===== src/rtl/alu_arbiter_if.sv =====
// Host/ALU bundle for alu_arbiter: two request ports, the shared-ALU drive side and the result return.
// slave = arbiter view, master = host + ALU view (a testbench drives both sides).
interface alu_arbiter_if #(
  parameter int DW = 8
);
  logic              req0;
  logic              req1;
  logic [1:0]        op0;
  logic [1:0]        op1;
  logic [DW-1:0]     a0;
  logic [DW-1:0]     b0;
  logic [DW-1:0]     a1;
  logic [DW-1:0]     b1;
  logic              gnt0;
  logic              gnt1;
  logic              done0;
  logic              done1;
  logic [2*DW-1:0]   res;
  logic              err;
  logic              busy;
  logic              owner;
  logic              alu_start;
  logic [1:0]        alu_sel;
  logic [DW-1:0]     alu_a;
  logic [DW-1:0]     alu_b;
  logic              alu_finish;
  logic [2*DW-1:0]   alu_res;

  modport slave (
    input  req0, req1, op0, op1, a0, b0, a1, b1, alu_finish, alu_res,
    output gnt0, gnt1, done0, done1, res, err, busy, owner,
           alu_start, alu_sel, alu_a, alu_b
  );

  modport master (
    output req0, req1, op0, op1, a0, b0, a1, b1, alu_finish, alu_res,
    input  gnt0, gnt1, done0, done1, res, err, busy, owner,
           alu_start, alu_sel, alu_a, alu_b
  );
endinterface


===== src/rtl/alu_arbiter.sv =====
// Round-robin arbiter sharing one multi-cycle ALU between two requesters.
// Optional watchdog: define ALU_ARB_TIMEOUT_EN to abort runs after TO_CYCLES wait cycles.
module alu_arbiter #(
  parameter int DW        = 8,
  parameter int TO_CYCLES = 64
) (
  input  logic         clk,
  input  logic         rst,
  alu_arbiter_if.slave bus
);

  typedef enum logic [2:0] {
    S_IDLE,
    S_ISSUE,
    S_WAIT_BUSY,
    S_WAIT_DONE,
    S_RESP
  } state_t;

  state_t            r_state;
  state_t            w_state_nxt;
  logic              r_owner;
  logic              r_last;
  logic [1:0]        r_sel;
  logic [DW-1:0]     r_a;
  logic [DW-1:0]     r_b;
  logic [2*DW-1:0]   r_res;
  logic              w_grant;
  logic              w_winner;
  logic              w_capture;
  logic              w_timeout;
  logic              w_waiting;

  if (TO_CYCLES < 2) begin : g_cfg_check
    $error("alu_arbiter: TO_CYCLES must be at least 2");
  end

  assign w_waiting = (r_state == S_WAIT_BUSY) || (r_state == S_WAIT_DONE);

  // NOTE: every always_comb output gets a default first so no path can infer a latch.
  always_comb begin
    w_grant  = (bus.req0 | bus.req1) & bus.alu_finish;
    w_winner = bus.req1;
    if (bus.req0 && bus.req1) begin
      w_winner = ~r_last;
    end
  end

`ifdef ALU_ARB_TIMEOUT_EN
  localparam int CW = ($clog2(TO_CYCLES + 1) > 8) ? $clog2(TO_CYCLES + 1) : 8;

  logic [CW-1:0] r_cnt;
  logic          r_err;

  // Fires on the wait cycle whose increment would make the count reach TO_CYCLES.
  assign w_timeout = w_waiting && (r_cnt == CW'(TO_CYCLES - 1));

  always_ff @(posedge clk or posedge rst) begin
    if (rst) begin
      r_cnt <= '0;
      r_err <= 1'b0;
    end else if (r_state == S_ISSUE) begin
      r_cnt <= '0;
      r_err <= 1'b0;
    end else if (w_waiting) begin
      r_cnt <= r_cnt + 1'b1;
      if (w_timeout) begin
        r_err <= 1'b1;
      end
    end
  end

  assign bus.err = (r_state == S_RESP) && r_err;
`else
  assign w_timeout = 1'b0;
  assign bus.err   = 1'b0;
`endif

  always_comb begin
    w_state_nxt = r_state;
    w_capture   = 1'b0;
    case (r_state)
      S_IDLE:      if (w_grant) w_state_nxt = S_ISSUE;
      S_ISSUE:     w_state_nxt = S_WAIT_BUSY;
      S_WAIT_BUSY: begin
        if (w_timeout)             w_state_nxt = S_RESP;
        else if (!bus.alu_finish)  w_state_nxt = S_WAIT_DONE;
      end
      S_WAIT_DONE: begin
        if (w_timeout) begin
          w_state_nxt = S_RESP;
        end else if (bus.alu_finish) begin
          w_capture   = 1'b1;
          w_state_nxt = S_RESP;
        end
      end
      S_RESP:      w_state_nxt = S_IDLE;
      default:     w_state_nxt = S_IDLE;
    endcase
  end

  // NOTE: state registers use non-blocking assignments so every flop samples pre-edge values.
  always_ff @(posedge clk or posedge rst) begin
    if (rst) begin
      r_state <= S_IDLE;
      r_owner <= 1'b0;
      r_last  <= 1'b1;
      r_sel   <= '0;
      r_a     <= '0;
      r_b     <= '0;
      r_res   <= '0;
    end else begin
      r_state <= w_state_nxt;
      if ((r_state == S_IDLE) && w_grant) begin
        r_owner <= w_winner;
        r_sel   <= w_winner ? bus.op1 : bus.op0;
        r_a     <= w_winner ? bus.a1  : bus.a0;
        r_b     <= w_winner ? bus.b1  : bus.b0;
      end
      if (r_state == S_ISSUE) begin
        r_last <= r_owner;
      end
      if (w_capture) begin
        r_res <= bus.alu_res;
      end else if (w_timeout) begin
        r_res <= '0;
      end
    end
  end

  assign bus.gnt0      = (r_state == S_ISSUE) && !r_owner;
  assign bus.gnt1      = (r_state == S_ISSUE) &&  r_owner;
  assign bus.alu_start = (r_state == S_ISSUE);
  assign bus.done0     = (r_state == S_RESP)  && !r_owner;
  assign bus.done1     = (r_state == S_RESP)  &&  r_owner;
  assign bus.busy      = (r_state != S_IDLE);
  assign bus.owner     = r_owner;
  assign bus.res       = r_res;
  assign bus.alu_sel   = r_sel;
  assign bus.alu_a     = r_a;
  assign bus.alu_b     = r_b;

endmodule


===== src/flat_wrapper.sv =====
// flat-port wrapper written by rule: the top's interface ports become plain ports
module alu_arbiter_flat 
#(
  parameter int DW        = 8,
  parameter int TO_CYCLES = 64
)
  (clk, rst, bus_req0, bus_req1, bus_op0, bus_op1, bus_a0, bus_b0, bus_a1, bus_b1, bus_alu_finish, bus_alu_res, bus_gnt0, bus_gnt1, bus_done0, bus_done1, bus_res, bus_err, bus_busy, bus_owner, bus_alu_start, bus_alu_sel, bus_alu_a, bus_alu_b);
  alu_arbiter_if #(.DW(DW)) bus_i ();
  input  logic clk;
  input  logic rst;
  input wire logic [$bits(bus_i.req0)-1:0] bus_req0;
  input wire logic [$bits(bus_i.req1)-1:0] bus_req1;
  input wire logic [$bits(bus_i.op0)-1:0] bus_op0;
  input wire logic [$bits(bus_i.op1)-1:0] bus_op1;
  input wire logic [$bits(bus_i.a0)-1:0] bus_a0;
  input wire logic [$bits(bus_i.b0)-1:0] bus_b0;
  input wire logic [$bits(bus_i.a1)-1:0] bus_a1;
  input wire logic [$bits(bus_i.b1)-1:0] bus_b1;
  input wire logic [$bits(bus_i.alu_finish)-1:0] bus_alu_finish;
  input wire logic [$bits(bus_i.alu_res)-1:0] bus_alu_res;
  output wire logic [$bits(bus_i.gnt0)-1:0] bus_gnt0;
  output wire logic [$bits(bus_i.gnt1)-1:0] bus_gnt1;
  output wire logic [$bits(bus_i.done0)-1:0] bus_done0;
  output wire logic [$bits(bus_i.done1)-1:0] bus_done1;
  output wire logic [$bits(bus_i.res)-1:0] bus_res;
  output wire logic [$bits(bus_i.err)-1:0] bus_err;
  output wire logic [$bits(bus_i.busy)-1:0] bus_busy;
  output wire logic [$bits(bus_i.owner)-1:0] bus_owner;
  output wire logic [$bits(bus_i.alu_start)-1:0] bus_alu_start;
  output wire logic [$bits(bus_i.alu_sel)-1:0] bus_alu_sel;
  output wire logic [$bits(bus_i.alu_a)-1:0] bus_alu_a;
  output wire logic [$bits(bus_i.alu_b)-1:0] bus_alu_b;
  assign bus_i.req0 = bus_req0;
  assign bus_i.req1 = bus_req1;
  assign bus_i.op0 = bus_op0;
  assign bus_i.op1 = bus_op1;
  assign bus_i.a0 = bus_a0;
  assign bus_i.b0 = bus_b0;
  assign bus_i.a1 = bus_a1;
  assign bus_i.b1 = bus_b1;
  assign bus_i.alu_finish = bus_alu_finish;
  assign bus_i.alu_res = bus_alu_res;
  assign bus_gnt0 = bus_i.gnt0;
  assign bus_gnt1 = bus_i.gnt1;
  assign bus_done0 = bus_i.done0;
  assign bus_done1 = bus_i.done1;
  assign bus_res = bus_i.res;
  assign bus_err = bus_i.err;
  assign bus_busy = bus_i.busy;
  assign bus_owner = bus_i.owner;
  assign bus_alu_start = bus_i.alu_start;
  assign bus_alu_sel = bus_i.alu_sel;
  assign bus_alu_a = bus_i.alu_a;
  assign bus_alu_b = bus_i.alu_b;
  alu_arbiter #(.DW(DW), .TO_CYCLES(TO_CYCLES)) u_core (.clk(clk), .rst(rst), .bus(bus_i));
endmodule

===== config.mk =====
export PLATFORM = asap7
export DESIGN_NAME = alu_arbiter_flat
export DESIGN_NICKNAME = d
export VERILOG_FILES = /design/src/rtl/alu_arbiter_if.sv /design/src/rtl/alu_arbiter.sv /design/src/flat_wrapper.sv
export SDC_FILE = /design/constraint.sdc
export NUM_CORES = 1
export LEC_CHECK = 0
export ABC_AREA = 1
export BUFFER_PORTS_ARGS = -buffer_cell BUFx2_ASAP7_75t_R
export CAP_MARGIN = 10
export CORE_AREA = 1.5 1.5 9.8 11.6
export CORNER = TC
export CTS_BUF_LIST = BUFx8_ASAP7_75t_R
export DETAILED_ROUTE_END_ITERATION = 8
export DIE_AREA = 0 0 11.3 13.1
export PLACE_DENSITY = 0.81
export SYNTH_ARGS = -nofsm -noshare
export SYNTH_HDL_FRONTEND = slang
export SYNTH_SLANG_ARGS = --single-unit
export TNS_END_PERCENT = 100

===== constraint.sdc =====
# times in ps, capacitances in fF
create_clock -name clk -period 290 [get_ports clk]
set_clock_uncertainty 15 [all_clocks]
set_input_delay 0 -clock clk [delete_from_list [all_inputs] [get_ports clk]]
set_output_delay 0 -clock clk [all_outputs]
set_load 0.5 [all_outputs]

==> results of run 1 <==
-- cell families (layout without fill, tap and decap cells) --
family | Yosys count | in the layout | synth area share
DFF | 39 | 39 | 0.416
other | 2 | 40 | 0.00246
and+or+nand+nor | 89 | 89 | 0.260
buffers and inverters | 78 | 320 | 0.124
AOI/OAI and AO/OA | 60 | 60 | 0.197
-- Yosys cell counts (all sizes together) --
| library cell | number | area [um2] |
|---|---|---|
| DFFASRHQN | 39 | 14.8 |
| TIEHI | 1 | 0.0437 |
| NOR2 | 25 | 2.25 |
| BUF | 18 | 1.78 |
| AND2 | 2 | 0.233 |
| AND4 | 2 | 0.204 |
| OR3 | 1 | 0.0875 |
| INV | 60 | 2.64 |
| AOI21 | 1 | 0.117 |
| NAND2 | 42 | 3.73 |
| OAI21 | 59 | 6.88 |
| NAND3 | 17 | 2.73 |
| TIELO | 1 | 0.0437 |
-- per-layer routing --
metal	track usage	vias to the layer above	wire, um
M6	0	0	0
M1	-	1323	-
M4	0.0311	56	92
M2	0.141	1684	292
M5	0.0270	0	57
M3	0.167	186	500
M7	0	-	0
-- critical path: stages, from the launching register on --
cell and delay (ps):
DFFASRHQNx1 66, BUFx3 33, INVx1 19, NOR2x1 29, NAND2x1 26, INVx1 12, BUFx2 20
-- final cells by class --
| cell class | instances | area share |
|---|---|---|
| inverters | 60 | 0.0460 |
| repair buffers | 252 | 0.325 |
| tie cells | 40 | 0.0305 |
| flip-flops and latches | 39 | 0.258 |
| clock buffers | 6 | 0.0183 |
| clock inverters | 2 | 0.00229 |
| multi-input cells | 149 | 0.283 |
| well taps | 72 | 0.0366 |
-- through the flow --
step,instance area (um2),utilization,cells
floorplan,37.2,-,306
global placement,45.6,0.567,467
detailed placement,45.6,0.567,467
CTS,54.2,0.675,577
global route,57.3,0.714,620
finish,57.3,0.714,620
-- state kept, by name (all words and copies together), names as in the netlist --
register	count
u_core.bus.res	16
u_core.bus.alu_b	8
u_core.bus.alu_a	8
u_core.bus.owner	1
u_core.r_state	3
u_core.r_last	1
u_core.bus.alu_sel	2
-- report_power, final --
group	total, mW	internal [mW]	leakage (nW)	switching (mW)
Clock	0.129	0.0725	1.56	0.0561
Sequential	0.312	0.264	6.63	0.0475
Combinational	0.502	0.234	33.1	0.268
Total	0.943	0.571	41.2	0.372
-- worst paths after layout --
check	from	to	slack [ps]	cells after the start
min in group asynchronous	rst	u_core.bus.alu_sel[0]$_DFFE_PP0P_	8	5
max in group asynchronous	rst	u_core.bus.alu_b[1]$_DFFE_PP0P_	179	6
worst max-delay path	u_core.r_state[1]$_DFFE_PP0P_	bus_gnt1	20	6
worst min register to register	u_core.bus.res[15]$_DFFE_PP0P_	u_core.bus.res[15]$_DFFE_PP0P_	41	1
worst min-delay path	bus_alu_finish	u_core.r_state[2]$_DFFE_PP0P_	3	3
worst max register to register	u_core.r_last$_DFFE_PP1P_	u_core.bus.alu_a[3]$_DFFE_PP0P_	33	6
-- timing repair --
| action | CTS | global route |
|---|---|---|
| setup buffers | 0 | 0 |
| hold buffers | 102 | 43 |
| hold endpoints to repair | 49 | 39 |
| setup endpoints to repair | 0 | 0 |
==> impl_results.md, run 1 <==
* Mean Syn Cell Area at 0.133 um2
* Crit share post-route at 0.930
* Leak at 41.2 nW
* Setup CP Type: reg2out
* Die Wd at 11.3 um
* FMAX at 3710 MHz
* #FFs+latches synth at 39
* YS warnings at 1
* Largest net degree at the start of global routing at 38
* Yosys cell types at 19
* Share of layout cells above drive strength 1 at 0.484
* Placer's final routability congestion estimate at 0.529
* Vias in the first global route at 3238
* I/O pins at 99
* Max Slew Vio Count at 0
* Drt wl/cell at 1.52 um
* DRT antenna net count at 0
* DP Worst Slack at 47.7 ps
* Post-DP HPWL at 616 um
* Fin crit period at 270 ps
* GRT overflow at 0
* Tightest hold margin at 2.60 ps
* Critical path capture point type: primary output
* Sequential Area at 14.8 um2
* Die area at 148 um2
* Most common cell after layout, fill and taps aside: BUFx2
* Worst EP required at 275 ps
* Routed vias at 3249
* Resize count post-CTS at 0
* HP Class: in2reg
* Cell area after synthesis at 35.5 um2
* Drt pass-1 iters at 2
* Register area share after synthesis at 0.416
* First-pass GRT wire length at 1440 um
* Final setup TNS at 0 ps
* Root Driver: BUFx8
* Clock transition at path regs at 16 ps
* DR iter-0 viols at 63
* Startpoint Class: register
* FP Rows at 36
* Worst slew margin at 0.705
* Status: complete, no violations
* Max FO, Critical Path at 7
* TritonCTS clock tree: done
* Overall Power at 0.943 mW
* Port Buffers at 97
* Die height at 13.1 um
* Clk Latency, worst-skew pair at 47 ps
* Total of max-cap violations at 0
* Clock Sink Count at 39
* Num CTS Buffers at 5
* Filler Cell Count at 396
* GRT Overall Usage at 0.0752
* Final setup vio count at 0
* Syn Inst Count at 268
* Worst-Margin Slew at 94.4 ps
* Via density at 5.24
* Drt drc at 0
* Most frequent cells in the layout: BUFx2, INVx1, OAI21x1
* Multi-input gate area at 16.2 um2
* RSZ-0062 raised after global routing: false
* Final hold violations at 0
* Setup WS post-layout at 20.3 ps
* Worst-case clock buffer depth at 2
* Synth-to-layout area growth at 61.4%
* Initial Utilization at 0.442
* # diodes at 0
* Number of nets in the final layout at 604
* Core area at 80.3 um2
* Post-Route WL at 942 um
* Worst vdd ir at 4.17 mV
* Worst Path Arrival at 255 ps
* Pwr/cell area at 16500 nW/um2
* H-tree depth at 2
(Power assumes the default switching activity.)
==> run 2, diff against run 1 <==
--- a/config.mk
+++ b/config.mk
@@ -13,7 +13,8 @@
 export CTS_BUF_LIST = BUFx8_ASAP7_75t_R
 export DETAILED_ROUTE_END_ITERATION = 8
 export DIE_AREA = 0 0 11.3 13.1
-export PLACE_DENSITY = 0.81
+export PLACE_DENSITY = 0.69
+export SLEW_MARGIN = 20
 export SYNTH_ARGS = -nofsm -noshare
 export SYNTH_HDL_FRONTEND = slang
 export SYNTH_SLANG_ARGS = --single-unit
==> impl_results.md, run 2 (synthesis results as in run 1) <==
* Max FO, Critical Path at 5 (-2)
* Crit path buf inv count at 3 (-1)
* Drt pass-1 iters at 4 (+2)
* Status: complete, no violations
* M2 WL at 289 um (-1.0%)
* DR top layer: M5
* Final setup TNS at 0 ps (unchanged)
* Gate power share at 0.531 (-0.002)
* Top delay family on crit path: flip-flops
* Final setup vio count at 0 (unchanged)
* Max reg flops at 16 (unchanged)
* Power share of the clock group at 0.137 (about the same)
* # diodes at 0 (unchanged)
* Reg-to-Reg Start: u_core.r_state[0]$_DFFE_PP0P_
* Max Slew Vio Count at 0 (unchanged)
* Total of max-cap violations at 0 (unchanged)
* R2R setup slack at 27 ps (-6 ps)
* Switch Pwr at 0.367 mW (-1.2%)
* Worst-case clock buffer depth at 2 (unchanged)
* Share of layout cells above drive strength 1 at 0.481 (-0.00284)
* FP Rows at 36 (unchanged)
* Worst Path Arrival at 249 ps (-6 ps)
* Root Driver: BUFx8
* Die Wd at 11.3 um (unchanged)
* Routed M3 length at 453 um (-9.4%)
* DR iter-0 viols at 59 (-6.3%)
* Worst vdd ir at 4.65 mV (+12%)
* Max stage delay on crit path at 79 ps (+13 ps)
* HP Class: in2reg
* TritonCTS clock tree: done
* Drt wl/cell at 1.41 um (-7.2%)
* Largest net degree at the start of global routing at 38 (unchanged)
* Clock Sink Count at 39 (unchanged)
* H-tree depth at 2 (unchanged)
* Post-Route WL at 870 um (-7.6%)
* Num CTS Buffers at 5 (unchanged)
* Clk Latency, worst-skew pair at 47 ps (about the same)
* Clock transition at path regs at 16 ps (about the same)
* R2r worst-path depth at 7 (+1)
* Crit share post-route at 0.909 (-0.0205)
* Fin crit period at 264 ps (-5.96 ps)
* Worst EP required at 275 ps (about the same)
* Setup CP Type: reg2out
* Startpoint Class: register
* Critical path capture point type: primary output
* RSZ-0062 raised after global routing: false
* Switch share at 0.392 (-0.00194)
* Placer's final routability congestion estimate at 0.526 (-0.45%)
* Routed vias at 3135 (-3.5%)
* Final instance area at 57.1 um2 (-0.31%)
* Resize count post-CTS at 0 (unchanged)
* Seq pwr share at 0.333 (+0.002)
* First-pass GRT wire length at 1290 um (-10%)
* Pwr/cell area at 16400 nW/um2 (-0.42%)
* Crit path to: bus_gnt1
* Crit. Startpoint: u_core.r_state[0]$_DFFE_PP0P_
* Slowest library cell on the worst path: DFFASRHQNx1
* Port Buffers at 97 (unchanged)
* Reg2reg end: u_core.bus.res[7]$_DFFE_PP0P_
* Most common cell after layout, fill and taps aside: BUFx2
* Leak at 41.2 nW (-0.22%)
* GRT Overall Usage at 0.0689 (-0.00638)
* Post-DP HPWL at 594 um (-3.6%)
* Area after DPL at 45.5 um2 (about the same)
* FMAX at 3790 MHz (+2.3%)
* Final hold violations at 0 (unchanged)
* Routed wire length on M4 at 76 um (-17%)
* Worst slew margin at 0.606 (-0.0985)
* GRT overflow at 0 (unchanged)
* Initial Utilization at 0.442 (unchanged)
* CP cell instances: INVx2, NAND2x2, NOR2x1, NAND2x1, INVx1, BUFx2
* Most frequent cells in the layout: BUFx2, INVx1, OAI21x1
* I/O pins at 99 (unchanged)
* Die height at 13.1 um (unchanged)
* Die area at 148 um2 (unchanged)
* Worst-Margin Slew at 126 ps (+31.5 ps)
* Hold-fix buffers, CTS at 102 (unchanged)
* Setup bufs post-CTS at 0 (unchanged)
* Number of nets in the final layout at 601 (-0.50%)
* CP Depth at 6 (unchanged)
* Hold path start: bus_alu_finish
* Via density at 5.08 (-3.0%)
* Drt drc at 0 (unchanged)
* Int Pwr at 0.569 mW (-0.40%)
* DRT antenna net count at 0 (unchanged)
* Vias in the first global route at 2878 (-11%)
* Core area at 80.3 um2 (unchanged)
* Synth-to-layout area growth at 60.9%
run 2: changes by cell type in the layout (fill, tap and decap cells not counted), sizes merged:
cell,before,now
BUF,258,255
run 2: tightest hold or removal path: stages:
cell and delay, ps:
BUFx2 29, NAND3x1 25, BUFx2 18, OAI21x1 7
run 2: worst min-delay path by stage:
| stage | to | cells after the start |
|---|---|---|
| 6_report | u_core.bus.res[10]$_DFFE_PP0P_ | 4 |
| 5_1_grt | u_core.bus.res[10]$_DFFE_PP0P_ | 4 |
| 3_5_place_dp | u_core.bus.alu_a[5]$_DFFE_PP0P_ | 3 |
| 4_1_cts | u_core.bus.res[2]$_DFFE_PP0P_ | 3 |
| 2_1_floorplan | u_core.bus.alu_a[0]$_DFFE_PP0P_ | 2 |
| 3_3_place_gp | u_core.bus.alu_b[6]$_DFFE_PP0P_ | 3 |
run 2: routing by layer:
| metal | GRT usage | vias to the layer above |
|---|---|---|
| M2 | 0.125 | 1614 |
| M5 | 0.0293 | 0 |
| M7 | 0 | - |
| M1 | - | 1317 |
| M4 | 0.0292 | 53 |
| M3 | 0.152 | 151 |
| M6 | 0 | 0 |
run 2: power groups by stage:
stage	Combinational, mW	Sequential, mW	Clock [mW]
floorplan	0.305	0.309	0
global placement	0.415	0.314	0
detailed placement	0.419	0.315	0
CTS	0.487	0.311	0.130
global route	0.527	0.316	0.135
finish	0.497	0.312	0.128
run 2: final cells by class:
class / count / area [um2]
Clock buffer: 6 / 1.05
Clock inverter: 2 / 0.131
Fill cell: 417 / 23.2
Inverter: 60 / 2.64
Multi-Input combinational cell: 149 / 16.2
Sequential cell: 39 / 14.8
Tap cell: 72 / 2.10
Tie cell: 40 / 1.75
Timing Repair Buffer: 249 / 18.5
run 2: through the flow:
step,power (mW),util,std cells,hold slack (ps),setup WS [ps]
floorplan,0.614,-,306,-7.55,30.2
global placement,0.729,0.567,466,10.5,42.2
detailed placement,0.734,0.567,466,10.8,38.3
CTS,0.928,0.674,576,-38.3,23.9
global route,0.978,0.712,617,4.45,15.6
finish,0.936,0.712,617,3.21,26.3
==> run 3, diff against run 2 <==
--- a/config.mk
+++ b/config.mk
@@ -10,7 +10,6 @@
 export CAP_MARGIN = 10
 export CORE_AREA = 1.5 1.5 9.8 11.6
 export CORNER = TC
-export CTS_BUF_LIST = BUFx8_ASAP7_75t_R
 export DETAILED_ROUTE_END_ITERATION = 8
 export DIE_AREA = 0 0 11.3 13.1
 export PLACE_DENSITY = 0.69
==> constraint.sdc (replaced) <==
# times in ps, capacitances in fF
create_clock -name clk -period 325 [get_ports clk]
set_clock_uncertainty 15 [all_clocks]
set_input_delay 0 -clock clk [delete_from_list [all_inputs] [get_ports clk]]
set_output_delay 0 -clock clk [all_outputs]
set_load 0.5 [all_outputs]
==> impl_results.md, run 3 (synthesis results as in run 1) <==
* Worst-case clock buffer depth at 2 (unchanged)
* Placed Instances at 465 (-0.21%)
* CP cell instances: NAND3x1, BUFx3, BUFx2
* Slowest library cell on the worst path: DFFASRHQNx1
* Most frequent cells in the layout: BUFx2, INVx1, OAI21x1
* I/O pins at 99 (unchanged)
* DR iter-0 viols at 19 (-68%)
* Die height at 13.1 um (unchanged)
* Crit. Startpoint: u_core.r_state[1]$_DFFE_PP0P_
* Synth-to-layout area growth at 66.6%
* M2 WL at 310 um (+7.3%)
* GRT overflow at 0 (unchanged)
* Setup bufs post-CTS at 0 (unchanged)
* Max Slew Vio Count at 0 (unchanged)
* Hold path start: bus_b0[3]
* First-pass GRT wire length at 1360 um (+5.1%)
* GRT Overall Usage at 0.0708 (+0.00190)
* Core area at 80.3 um2 (unchanged)
* Final setup vio count at 0 (unchanged)
* Via density at 5.23 (+2.9%)
* Largest net degree at the start of global routing at 26 (-32%)
* HP Class: in2reg
* Drt pass-1 iters at 2 (-2)
* Crit share post-route at 0.920
* Max stage delay on crit path at 98 ps (+19 ps)
* RSZ-0062 raised after global routing: false
* FP Rows at 36 (unchanged)
* Status: complete, no violations
* Worst slew margin at 0.706 (+0.0995)
* Filler Cell Count at 426 (+2.2%)
* R2R setup slack at 32 ps (+5 ps)
* Worst Hold Path Cells at 7 (+3)
* Routed vias at 3418 (+9.0%)
* Pwr/cell area at 14100 nW/um2 (-14%)
* Die area at 148 um2 (unchanged)
* Seq pwr share at 0.336 (+0.003)
* Clock transition at path regs at 37 ps (+21 ps)
* Fin crit period at 299 ps
* Switch Pwr at 0.341 mW (-7.3%)
* Share of layout cells above drive strength 1 at 0.514 (+0.0330)
* Overall Power at 0.834 mW (-11%)
* DRT antenna net count at 0 (unchanged)
* Leak at 42.6 nW (+3.4%)
* R2r worst-path depth at 8 (+1)
* Routed M3 length at 499 um (+10%)
* Worst Path Arrival at 284 ps (+35 ps)
* Worst-Margin Slew at 94.1 ps (-31.8 ps)
* Total of max-cap violations at 0 (unchanged)
* Post-DP HPWL at 595 um (+0.19%)
* FMAX at 3350 MHz
* Resize count post-CTS at 0 (unchanged)
* Drt wl/cell at 1.47 um (+4.2%)
* Setup CP Type: reg2out
* Vias in the first global route at 3036 (+5.5%)
* Startpoint Class: register
* TritonCTS clock tree: done
* Max reg flops at 16 (unchanged)
* Die Wd at 11.3 um (unchanged)
* Top delay family on crit path: flip-flops
* Int Pwr at 0.493 mW (-13%)
* Initial Utilization at 0.442 (unchanged)
* Final hold violations at 0 (unchanged)
* # diodes at 0 (unchanged)
* Placer's final routability congestion estimate at 0.542 (+2.9%)
* Port Buffers at 97 (unchanged)
* Crit path buf inv count at 2 (-1)
* H-tree depth at 2 (unchanged)
* Critical path capture point type: primary output
* Multi-input gate area at 16.2 um2 (unchanged)
* Drt drc at 0 (unchanged)
* Sequential Area at 14.8 um2 (unchanged)
* Clk Latency, worst-skew pair at 54 ps (+6 ps)
* Post-Route WL at 961 um (+10%)
* Worst vdd ir at 3.79 mV (-19%)
* Clock Sink Count at 39 (unchanged)
* Power share of the clock group at 0.084 (-0.053)
* Most common cell after layout, fill and taps aside: BUFx2
* CP Depth at 3 (-3)
* Final non-filler cell total at 654 (+6.0%)
* Routed wire length on M4 at 88 um (+16%)
* Reg-to-Reg Start: u_core.r_state[0]$_DFFE_PP0P_
* Gate power share at 0.581 (+0.050)
* Root Driver: BUFx2
* Switch share at 0.409 (+0.0163)
* Worst EP required at 310 ps (+35 ps)
* Max FO, Critical Path at 19 (+14)
* Final setup TNS at 0 ps (unchanged)
* Num CTS Buffers at 5 (unchanged)
* Number of nets in the final layout at 638 (+6.2%)
==> run 3: path summary, 6_finish.rpt <==
path                                                   endpoint
max in group asynchronous       u_core.bus.alu_a[4]$_DFFE_PP0P_
worst max register to register    u_core.bus.res[8]$_DFFE_PP0P_
worst min-delay path            u_core.bus.alu_b[3]$_DFFE_PP0P_
worst max-delay path                                   bus_busy
min in group asynchronous             u_core.r_last$_DFFE_PP1P_
worst min register to register        u_core.r_last$_DFFE_PP1P_
==> run 3: power by group through the flow <==
stage	clock network, mW	logic [mW]	registers [mW]
2_1_floorplan	0	0.272	0.275
3_3_place_gp	0	0.365	0.283
3_5_place_dp	0	0.370	0.285
4_1_cts	0.0717	0.446	0.279
5_1_grt	0.0755	0.514	0.285
6_report	0.0698	0.484	0.280
==> run 3: timing repair <==
item,CTS,global route
setup endpoints to repair,0,0
hold buffers,104,77
hold endpoints to repair,49,41
==> run 3: final cells by class <==
type | instances | share of cell area
Clock buffer | 6 | 0.00739
Inverter | 60 | 0.0446
Tap cell | 72 | 0.0355
Timing Repair Buffer | 286 | 0.356
Multi-Input combinational cell | 149 | 0.274
Clock inverter | 2 | 0.00246
Sequential cell | 39 | 0.250
Tie cell | 40 | 0.0296
==> run 3: worst min-delay path, stage by stage <==
cell and delay [ps]:
BUFx2 15, BUFx2 17, INVx1 8, NAND2x1 10, NAND2x1 13, OAI21x1 10, BUFx2 17
==> run 3: per-layer routing <==
metal  part of all wire  vias up  track usage
M1                    -     1391            -
M2                 0.32     1802        0.133
M3                 0.52      173        0.154
M4                0.092       52       0.0267
M5                0.063        0       0.0304
M6                    0        0            0
M7                    0        -            0
==> run 3: stage by stage <==
step / hold slack (ps) / utilization / worst slack, ps / instance area, um2
final: 0.468 / 0.737 / 26.1 / 59.2
after global routing: 2.15 / 0.737 / 12.5 / 59.2
after CTS: -52.9 / 0.667 / 27.4 / 53.6
after detailed placement: 11.0 / 0.565 / 62.4 / 45.4
after global placement: 10.5 / 0.565 / 63.9 / 45.4
after floorplan: -7.55 / - / 65.2 / 37.2
